**src/rtl/cpu_run_ctrl_pkg.sv**
```systemverilog
// Shared definitions for the CPU execution sequencer: state encodings and defaults.
package cpu_run_ctrl_pkg;

  typedef enum logic [1:0] {
    ST_PAUSE = 2'd0,
    ST_RUN   = 2'd1,
    ST_STEP  = 2'd2,
    ST_BREAK = 2'd3
  } run_state_t;

  localparam int DEB_CYCLES_DEFAULT = 16;

endpackage

```
**src/rtl/cpu_run_ctrl_btn_debounce.sv**
```systemverilog
// Push-button conditioner: 2-FF synchronizer, stability counter, rising-edge pulse.
module btn_debounce #(
  parameter int DEB_CYCLES = 16
) (
  input  logic clk,
  input  logic rst,
  input  logic btn_in,
  output logic level_o,
  output logic rise_p
);

  localparam int CW = $clog2(DEB_CYCLES + 1);

  logic          sync1;
  logic          sync2;
  logic [CW-1:0] cnt;

  always_ff @(posedge clk or posedge rst) begin
    if (rst) begin
      sync1 <= 1'b0;
      sync2 <= 1'b0;
    end else begin
      sync1 <= btn_in;
      sync2 <= sync1;
    end
  end

  // Any cycle where the input agrees with the accepted level restarts the count.
  always_ff @(posedge clk or posedge rst) begin
    if (rst) begin
      cnt     <= '0;
      level_o <= 1'b0;
      rise_p  <= 1'b0;
    end else begin
      rise_p <= 1'b0;
      if (sync2 != level_o) begin
        if (cnt == CW'(DEB_CYCLES - 1)) begin
          level_o <= sync2;
          rise_p  <= sync2;
          cnt     <= '0;
        end else begin
          cnt <= cnt + CW'(1);
        end
      end else begin
        cnt <= '0;
      end
    end
  end

endmodule

```
**src/rtl/cpu_run_ctrl.sv**
```systemverilog
// Execution sequencer: free-run, pause, single-step and PC breakpoint control of the CPU clock-enable.
module cpu_run_ctrl
  import cpu_run_ctrl_pkg::*;
#(
  parameter int DEB_CYCLES = DEB_CYCLES_DEFAULT,
  parameter int CNT_W      = 32
) (
  input  logic             clk,
  input  logic             rst,
  input  logic             tick,
  input  logic             run_sw,
  input  logic             step_btn,
  input  logic             bp_en,
  input  logic [31:0]      bp_addr,
  input  logic [31:0]      pc,
  output logic             cpu_ce,
  output logic [1:0]       state_o,
  output logic             bp_hit,
  output logic [CNT_W-1:0] instr_cnt
);

  run_state_t state;
  run_state_t state_n;
  logic       skip;
  logic       skip_n;
  logic       ce_n;
  logic       step_level;
  logic       step_rise;
  logic       step_p;
  logic       bp_match;

  btn_debounce #(
    .DEB_CYCLES(DEB_CYCLES)
  ) u_step_deb (
    .clk    (clk),
    .rst    (rst),
    .btn_in (step_btn),
    .level_o(step_level),
    .rise_p (step_rise)
  );

  assign step_p   = step_rise & step_level;
  assign bp_match = bp_en && (pc == bp_addr) && !skip;

  always_ff @(posedge clk or posedge rst) begin
    if (rst) begin
      state  <= ST_PAUSE;
      skip   <= 1'b0;
      cpu_ce <= 1'b0;
    end else begin
      state  <= state_n;
      skip   <= skip_n;
      cpu_ce <= ce_n;
    end
  end

  // A tick is only consumed in RUN or STEP; in PAUSE/BREAK it is dropped.
  always_comb begin
    state_n = state;
    skip_n  = skip;
    ce_n    = 1'b0;
    case (state)
      ST_PAUSE: begin
        if (step_p) begin
          state_n = ST_STEP;
        end else if (run_sw) begin
          state_n = ST_RUN;
          skip_n  = 1'b1;
        end
      end
      ST_RUN: begin
        if (!run_sw) begin
          state_n = ST_PAUSE;
        end else if (tick) begin
          if (bp_match) begin
            state_n = ST_BREAK;
          end else begin
            ce_n   = 1'b1;
            skip_n = 1'b0;
          end
        end
      end
      ST_STEP: begin
        if (tick) begin
          ce_n    = 1'b1;
          state_n = ST_PAUSE;
        end
      end
      ST_BREAK: begin
        if (step_p) begin
          state_n = ST_STEP;
        end else if (!run_sw) begin
          state_n = ST_PAUSE;
        end
      end
      default: state_n = ST_PAUSE;
    endcase
  end

  // Saturating retired-instruction counter; the display must never wrap to a small value.
  always_ff @(posedge clk or posedge rst) begin
    if (rst) begin
      instr_cnt <= '0;
    end else if (cpu_ce && (instr_cnt != {CNT_W{1'b1}})) begin
      instr_cnt <= instr_cnt + {{(CNT_W-1){1'b0}}, 1'b1};
    end
  end

  assign state_o = state;
  assign bp_hit  = (state == ST_BREAK);

endmodule

```
**config.mk**
```make
export PLATFORM = asap7
export DESIGN_NAME = cpu_run_ctrl
export DESIGN_NICKNAME = d
export VERILOG_FILES = /design/src/rtl/cpu_run_ctrl_pkg.sv /design/src/rtl/cpu_run_ctrl_btn_debounce.sv /design/src/rtl/cpu_run_ctrl.sv
export SDC_FILE = /design/constraint.sdc
export NUM_CORES = 1
export LEC_CHECK = 0
export BUFFER_PORTS_ARGS = -buffer_cell BUFx3_ASAP7_75t_R
export CAP_MARGIN = 20
export CORE_MARGIN = 1.2
export CORE_UTILIZATION = 50
export CORNER = BC
export DETAILED_ROUTE_END_ITERATION = 8
export PLACE_DENSITY = 0.8
export SLEW_MARGIN = 40
export SYNTH_ARGS = -nofsm -noshare
export SYNTH_HDL_FRONTEND = slang
export SYNTH_SLANG_ARGS = --single-unit
```
**constraint.sdc**
```tcl
# times in ps, capacitances in fF
create_clock -name clk -period 310 [get_ports clk]
set_input_delay 15.5 -clock clk [delete_from_list [all_inputs] [get_ports clk]]
set_output_delay 15.5 -clock clk [all_outputs]
set_load 1 [all_outputs]
```
==> summary.txt, run 1 <==
M3 WL - 370 µm
Ys flop type - DFFASRHQNx1
Slew Limit Fails - 0
Setup Viol. Count Final - 0
Synth Warn # - 1
Routed length on M2 - 236 µm
Share of cells above drive strength 1 - 0.467
Core Area - 75.6 µm²
Peak VDD IR - 2.62 mV
Cts repair resizes - 0
RSZ-0062 raised after global routing - false
Crit-path most repeated cell - OR5x1
Synth unique cells - 31
Highest Signal Layer - M5
Final ANT Viol Nets - 0
Status - completed
DP Cell Count - 468
Largest net degree at the start of global routing - 28
HPWL after DPL - 665 µm
Max cap viols - 0
Most frequent cells after synthesis - 52 x INVx1, 45 x DFFASRHQNx1, 26 x XOR2x2
Fin. Hold Viols - 0
Top post-synthesis cells by area - DFFASRHQNx1 44%, XOR2x2 11%, XNOR2x2 9.5%, INVx1 5.9%, OR3x1 4.1%
Floorplan row count - 32
Fmax - 3680 MHz
Worst stage delay on the critical path - 52 ps
DR WL/cell - 1.61 µm
Kind of critical path - flip-flop to flip-flop
Total power draw - 0.389 mW
Final setup TNS - 0 ps
Area share of the largest cell type after synthesis - 0.441
Input/output buffers - 105
Placed Instance Area - 51.5 µm²
Post-layout util - 0.695
Slowest CP cell - DFFASRHQNx1
CP Data Required Time - 338 ps
Power density cells - 7420 nW/µm²
Arr. time, crit path - 299 ps
GP Congestion - 0.550
Worst-path clk slew - 28 ps
TritonCTS clock tree - done
Total GRT Usage - 0.0769
H-tree depth - 2
Final period utilization - 0.876
Router iterations before antenna repair - 3
Final nets - 487
Finished Layout Cells - 482
Post-synth top area cell - DFFASRHQNx1
DR DRC count - 0
Clk_skew - 4.86 ps
TritonCTS Buffers - 5
CTS Buffer Depth - 2
Pleak - 29.1 nW
Die span in y - 11.2 µm
Cts hold-fix bufs - 6
Vias/cell - 5.96
Final instance area - 52.5 µm²
Worst skew pair latency - 41 ps
Final WL - 775 µm
Register area share after synthesis - 0.441
Worst hold path class - primary input to flip-flop
Post-CTS Setup Bufs - 0
Global-route wire length before repair - 1290 µm
Startpoint types - flip-flop
Starting Density - 0.512
Die Wd - 11.2 µm
Critical path fanouts, max - 5
Die ar. - 125 µm²
Clock Root Buffer - BUFx2
IO Count - 106
# fillers - 428
Area of the multi-input gates - 19.0 µm²
M4 WL - 117 µm
Post-layout min period - 272 ps
Total global routing overflow - 0
Vias after detailed routing - 2875
Number of global-route vias before repair - 2934
Rel. slew slack - 0.658
Mean Syn Cell Area - 0.150 µm²
Sink Count - 45
Reg area - 17.1 µm²
Cell Area, Synth - 38.7 µm²
Synth async-reset ratio - 1.00
Worst-Margin Slew - 110 ps
CP Cell Sequence - OR5x2 -> OR5x1 -> OR4x1 -> OR5x1 -> OR3x1 -> XNOR2x1
Area added between synthesis and finish - 35.7%
Synthesized instance count - 258
Register bit total from synthesis - 45
N_diodes - 0
Most frequent cell after synthesis - INVx1
Nature of the critical path endpoint - flip-flop
Iter 0 DRT Violations - 77
[stage by stage]
stage          setup slack [ps]  hold slack, ps
2_1_floorplan              52.0            5.53
6_report                   38.4            4.05
5_1_grt                    32.6            1.81
4_1_cts                    38.7            2.66
3_3_place_gp               46.4            15.7
3_5_place_dp               43.0            15.9
[path summary, 6_finish.rpt]
| check | startpoint | endpoint | slack (ps) | cells after the start |
|---|---|---|---|---|
| setup / recovery | instr_cnt[2] | instr_cnt[28] | 38 | 6 |
| hold / removal | tick | cpu_ce | 4 | 3 |
| setup reg to reg | instr_cnt[2] | instr_cnt[28] | 38 | 6 |
| hold reg to reg | u_step_deb.sync1 | u_step_deb.sync2 | 32 | 1 |
| max in group asynchronous | rst | instr_cnt[15] | 230 | 4 |
| min in group asynchronous | rst | u_step_deb.cnt[1] | 8 | 3 |
[state kept, by name (all words and copies together), names as in the netlist]
register / cells
cpu_ce: 1
skip: 1
u_step_deb.sync1: 1
u_step_deb.rise_p: 1
instr_cnt: 32
state_o: 2
u_step_deb.sync2: 1
u_step_deb.cnt: 5
u_step_deb.level_o: 1
[kinds of logic after synthesis]
family,after synthesis,synth area share
AND/OR/NAND/NOR,78,0.199
buffers and inverters,56,0.0663
XOR/XNOR,50,0.208
flip-flops,45,0.441
AO/OA/AOI/OAI,28,0.0852
other,1,0.00113
[worst max-delay path: cells and delay by family, from the launching register on]
kind | cells | cell delay (ps)
and+or+nand+nor | 5 | 198
DFF | 1 | 52
xor gates and xnor gates | 1 | 10
[layer usage]
layer / up-vias / track usage
M4: 50 / 0.0549
M3: 187 / 0.156
M6: 0 / 0
M7: - / 0
M1: 1130 / -
M5: 0 / 0.0254
M2: 1508 / 0.141
[where the power goes]
| part | internal (mW) | switching [mW] | leakage (nW) |
|---|---|---|---|
| clock | 0.0323 | 0.0688 | 0.370 |
| combinational | 0.0776 | 0.0475 | 24.1 |
| sequential | 0.149 | 0.0140 | 4.64 |
[layout by cell type, fill, tap and decap left out, types with 2 or more instances in the layout]
| cell type | n |
|---|---|
| AND2x2 | 6 |
| AND3x1 | 6 |
| AND4x1 | 2 |
| AO21x1 | 3 |
| AO22x1 | 4 |
| AOI21x1 | 4 |
| BUFx2 | 13 |
| BUFx3 | 106 |
| DFFASRHQNx1 | 45 |
| INVx1 | 52 |
| NAND2x1 | 3 |
| NOR2x1 | 5 |
| OA211x2 | 4 |
| OA21x2 | 2 |
| OAI21x1 | 7 |
| OR2x2 | 5 |
| OR3x1 | 18 |
| OR3x4 | 2 |
| OR4x1 | 13 |
| OR4x2 | 5 |
| OR5x1 | 10 |
| TIEHIx1 | 45 |
| XNOR2x2 | 23 |
| XOR2x2 | 26 |
[layout make-up]
cell class | count | area share
multi-input cells | 156 | 0.362
well taps | 64 | 0.0355
clock inverters | 1 | 0.00167
inverters | 52 | 0.0433
flip-flops and latches | 45 | 0.325
repair buffers | 112 | 0.185
tie cells | 45 | 0.0375
clock buffers | 7 | 0.00972
(Power assumes the default switching activity.)
==> run 2: changes to the inputs <==
clock period = 340 ps   (was 310 ps; I/O delays follow)
==> summary.txt, run 2 (synthesized netlist as in run 1, its figures left out) <==
Pleak - 29.2 nW (+0.22%)
Starting Density - 0.512 (unchanged)
Total global routing overflow - 0 (unchanged)
Setup Viol. Count Final - 0 (unchanged)
Place WS - 74.6 ps (+31.6 ps)
FF-to-FF Start - instr_cnt[1]
Most frequent cells in the layout - 106 x BUFx3, 52 x INVx1, 45 x DFFASRHQNx1, 45 x TIEHIx1, 26 x XOR2x2
Clk_skew - 4.51 ps (-0.349 ps)
Slew Limit Fails - 0 (unchanged)
Global-route wire length before repair - 1300 µm (+0.78%)
Sink Count - 45 (unchanged)
Share of cells above drive strength 1 - 0.465 (-0.00128)
DR DRC count - 0 (unchanged)
Slowest CP cell - DFFASRHQNx1
Largest net degree at the start of global routing - 46 (+64%)
Hold WS - 4.86 ps (+0.811 ps)
Fin worst setup slack - 70.3 ps (+31.9 ps)
Final ANT Viol Nets - 0 (unchanged)
Router iterations before antenna repair - 2 (-1)
Worst-path clk slew - 29 ps (about the same)
DR WL/cell - 1.62 µm (+0.47%)
Nature of the critical path endpoint - flip-flop
Crit-path most repeated cell - OR5x1
Fmax - 3710 MHz (+0.71%)
Peak VDD IR - 2.58 mV (-1.3%)
Critical Path End - instr_cnt[28]
# fillers - 420 (-1.9%)
Placed Instance Area - 51.5 µm² (unchanged)
Most common cell after layout, fill and taps aside - BUFx3
R2R cell count - 6 (unchanged)
Clock Root Buffer - BUFx2
Final instance area - 52.5 µm² (about the same)
Vias/cell - 5.95 (-0.28%)
CP Cell Sequence - OR5x2 -> OR5x1 -> OR4x1 -> OR5x1 -> OR3x1 -> XNOR2x1
Worst skew pair latency - 41 ps (about the same)
Die ar. - 125 µm² (unchanged)
Vias after detailed routing - 2861 (-0.49%)
Critical path fanouts, max - 5 (unchanged)
Reg area - 17.1 µm² (unchanged)
Area added between synthesis and finish - 35.8% (about the same)
Floorplan row count - 32 (unchanged)
Worst-Margin Slew - 105 ps (-4.50 ps)
Final period utilization - 0.793 (-0.0829)
Status - completed
FF-to-FF setup slack - 70 ps (+32 ps)
Die span in y - 11.2 µm (unchanged)
Crit path from - instr_cnt[1]
Reg-to-Reg End - instr_cnt[28]
Total GRT Usage - 0.0781 (+0.00120)
Worst stage delay on the critical path - 53 ps (about the same)
Kind of critical path - flip-flop to flip-flop
HPWL after DPL - 664 µm (-0.14%)
N_diodes - 0 (unchanged)
Worst hold path class - primary input to flip-flop
Rel. slew slack - 0.672 (+0.0141)
Post-CTS Setup Bufs - 0 (unchanged)
Input/output buffers - 105 (unchanged)
H-tree depth - 2 (unchanged)
Cts hold-fix bufs - 5 (-1)
CP Data Required Time - 368 ps (+30 ps)
GP Congestion - 0.553 (+0.60%)
Total power draw - 0.362 mW (-7.2%)
RSZ-0062 raised after global routing - false
Die Wd - 11.2 µm (unchanged)
Final setup TNS - 0 ps (unchanged)
Number of global-route vias before repair - 2923 (-0.37%)
Core Area - 75.6 µm² (unchanged)
TritonCTS Buffers - 5 (unchanged)
Iter 0 DRT Violations - 95 (+23%)
Max reg flops - 32 (unchanged)
Final nets - 487 (unchanged)
Cts repair resizes - 0 (unchanged)
Area of the multi-input gates - 19.0 µm² (unchanged)
TritonCTS clock tree - done
Reg with most FFs - instr_cnt
IO Count - 106 (unchanged)
Startpoint types - flip-flop
Final WL - 777 µm (+0.26%)
CTS Buffer Depth - 2 (unchanged)
Power density cells - 6880 nW/µm² (-7.2%)
Max cap viols - 0 (unchanged)
Post-layout min period - 270 ps (-1.91 ps)
Arr. time, crit path - 298 ps (-2 ps)
Fin. Hold Viols - 0 (unchanged)
-- run 2: area by class of cell --
| cell class | instances | share of cell area |
|---|---|---|
| well taps | 64 | 0.0355 |
| multi-input cells | 156 | 0.362 |
| tie cells | 45 | 0.0375 |
| clock buffers | 6 | 0.0103 |
| repair buffers | 112 | 0.185 |
| clock inverters | 1 | 0.00167 |
| flip-flops and latches | 45 | 0.325 |
| inverters | 52 | 0.0433 |
-- run 2: worst min-delay path by stage --
stage          depth (start not counted)      from                 to
2_1_floorplan                          0  step_btn   u_step_deb.sync1
3_3_place_gp                           1  step_btn   u_step_deb.sync1
3_5_place_dp                           1  step_btn   u_step_deb.sync1
4_1_cts                                3       rst  u_step_deb.cnt[0]
5_1_grt                                3      tick             cpu_ce
6_report                               3      tick             cpu_ce
-- run 2: critical path, delay by kind of cell (launching register included) --
family | cells | cell delay [ps]
simple gates | 5 | 195
flops | 1 | 53
xor+xnor | 1 | 10
-- run 2: where the power goes --
part	internal, mW	switching, mW
Sequential	0.136	0.0126
Clock	0.0353	0.0634
Combinational	0.0708	0.0434
Total	0.242	0.119
-- run 2: per-layer routing --
metal / GRT usage / up-vias / routed length (µm)
M4: 0.0504 / 56 / 112
M7: 0 / - / 0
M5: 0.0281 / 0 / 53
M1: - / 1130 / -
M6: 0 / 0 / 0
M3: 0.155 / 197 / 363
M2: 0.151 / 1478 / 247
-- run 2: stage by stage --
| step | utilization | cells |
|---|---|---|
| global placement | 0.681 | 468 |
| finish | 0.695 | 481 |
| CTS | 0.694 | 480 |
| global route | 0.695 | 481 |
| floorplan | - | 302 |
| detailed placement | 0.681 | 468 |
==> run 3: changes to the inputs <==
clock period = 260 ps   (was 340 ps; I/O delays follow)
==> summary.txt, run 3 (synthesized netlist as in run 1, its figures left out) <==
Startpoint types - flip-flop
Floorplan row count - 32 (unchanged)
Worst hold path class - primary input to flip-flop
Most common cell after layout, fill and taps aside - BUFx3
M3 WL - 406 µm (+12%)
Status - completed
# fillers - 389 (-7.4%)
CP Data Required Time - 289 ps (-79 ps)
Place WS - 5.89 ps (-68.7 ps)
Router iterations before antenna repair - 2 (unchanged)
FF-to-FF setup slack - 3 ps (-67 ps)
Die ar. - 125 µm² (unchanged)
Vias after detailed routing - 2994 (+4.6%)
Rel. slew slack - 0.671 (-0.000968)
NetSw - 0.164 mW (+37%)
Core Area - 75.6 µm² (unchanged)
Post-layout min period - 257 ps (-12.6 ps)
Clock Root Buffer - BUFx2
Input/output buffers - 105 (unchanged)
Fin. Hold Viols - 0 (unchanged)
Die Wd - 11.2 µm (unchanged)
Total power draw - 0.515 mW (+43%)
Total global routing overflow - 0 (unchanged)
TritonCTS clock tree - done
Peak VDD IR - 3.35 mV (+30%)
Arr. time, crit path - 286 ps (-11 ps)
GP Congestion - 0.541 (-2.1%)
Worst skew pair latency - 42 ps (about the same)
Die span in y - 11.2 µm (unchanged)
Area added between synthesis and finish - 41.1%
Crit path from - instr_cnt[3]
Pleak - 32.2 nW (+11%)
Routed length on M2 - 264 µm (+6.9%)
Worst-path clk slew - 32 ps (+3 ps)
Reg with most FFs - instr_cnt
H-tree depth - 2 (unchanged)
Final WL - 822 µm (+5.8%)
Nature of the critical path endpoint - flip-flop
Starting Density - 0.512 (unchanged)
Vias/cell - 5.99 (+0.67%)
Global-route wire length before repair - 1360 µm (+4.9%)
DR WL/cell - 1.64 µm (+1.8%)
Max reg flops - 32 (unchanged)
Hold WS - 3.47 ps (-1.39 ps)
Setup Viol. Count Final - 0 (unchanged)
Final ANT Viol Nets - 0 (unchanged)
Placed Instance Area - 52.5 µm² (+2.0%)
CTS Buffer Depth - 2 (unchanged)
TritonCTS Buffers - 5 (unchanged)
Power density cells - 9440 nW/µm² (+37%)
Int Power - 0.351 mW (+45%)
Power share of the clock group - 0.314 (+0.041)
Kind of critical path - flip-flop to flip-flop
Worst Hold Launch - step_btn
Critical path fanouts, max - 4 (-1)
Slew Limit Fails - 0 (unchanged)
HPWL after DPL - 699 µm (+5.3%)
Share of cells above drive strength 1 - 0.491 (+0.0256)
DR DRC count - 0 (unchanged)
Switching fraction of total power - 0.318 (-0.0121)
Iter 0 DRT Violations - 94 (-1.1%)
Sink Count - 45 (unchanged)
Clk_skew - 5.76 ps (+1.25 ps)
Combinational share of power - 0.316 (about the same)
Worst-Margin Slew - 105 ps (+0.310 ps)
Final period utilization - 0.989 (+0.196)
FF-to-FF Start - instr_cnt[3]
Max cap viols - 0 (unchanged)
Fmax - 3890 MHz (+4.9%)
Fin worst setup slack - 2.92 ps (-67.4 ps)
Final instance area - 54.6 µm² (+3.9%)
Flop pwr share - 0.369 (-0.042)
IO Count - 106 (unchanged)
Final nets - 505 (+3.7%)
Total GRT Usage - 0.0824 (+0.00435)
M4 WL - 106 µm (-5.4%)
N_diodes - 0 (unchanged)
Number of global-route vias before repair - 3041 (+4.0%)
Largest net degree at the start of global routing - 46 (unchanged)
Most frequent cells in the layout - 121 x BUFx3, 52 x INVx1, 45 x DFFASRHQNx1, 45 x TIEHIx1, 26 x XOR2x2
run 3: final cells by class:
cell class                 instances  area [µm²]  area share
clock inverter                     1       0.102     0.00187
tie                               45        1.97      0.0360
clock buffer                       7       0.773      0.0142
multi-input combinational        156        19.2       0.352
inverter                          52        2.27      0.0417
sequential                        45        17.1       0.312
tap                               64        1.87      0.0342
timing repair buffer             130        11.3       0.207
run 3: layer usage:
layer | global-route usage | share of wire | up-vias
M1 | - | - | 1165
M2 | 0.159 | 0.32 | 1577
M3 | 0.173 | 0.49 | 199
M4 | 0.0452 | 0.13 | 53
M5 | 0.0248 | 0.055 | 0
M6 | 0 | 0 | 0
M7 | 0 | 0 | -
run 3: worst max-delay path, stage by stage (launching register included):
cell and delay [ps]:
DFFASRHQNx1 50, OR5x2 41, OR5x1 44, OR4x1 32
OR5x1 42, OR3x1 26, XNOR2x1 9
run 3: worst paths after layout:
path / end / depth (start not counted)
worst min register to register: u_step_deb.sync2 / 1
worst min-delay path: u_step_deb.sync1 / 4
worst max-delay path: instr_cnt[28] / 6
min in group asynchronous: u_step_deb.cnt[1] / 4
max in group asynchronous: instr_cnt[17] / 4
worst max register to register: instr_cnt[28] / 6
run 3: timing repair:
action	in CTS	in global routing
hold buffers	8	0
endpoints found under the hold margin	26	0
gates resized for setup	0	2
setup endpoints to repair	0	5
setup buffers	0	4
run 3: through the flow:
step,utilization,setup TNS [ps],instances
4_1_cts,0.714,0,496
6_report,0.722,0,500
3_3_place_gp,0.695,0,480
5_1_grt,0.722,-1.31,500
3_5_place_dp,0.695,0,480
2_1_floorplan,-,0,302
run 3: power groups by stage:
stage	clock [mW]	sequential [mW]	combinational, mW
6_report	0.162	0.190	0.163
5_1_grt	0.172	0.192	0.170
4_1_cts	0.162	0.190	0.162
3_5_place_dp	0	0.196	0.159
3_3_place_gp	0	0.195	0.157
2_1_floorplan	0	0.195	0.0928
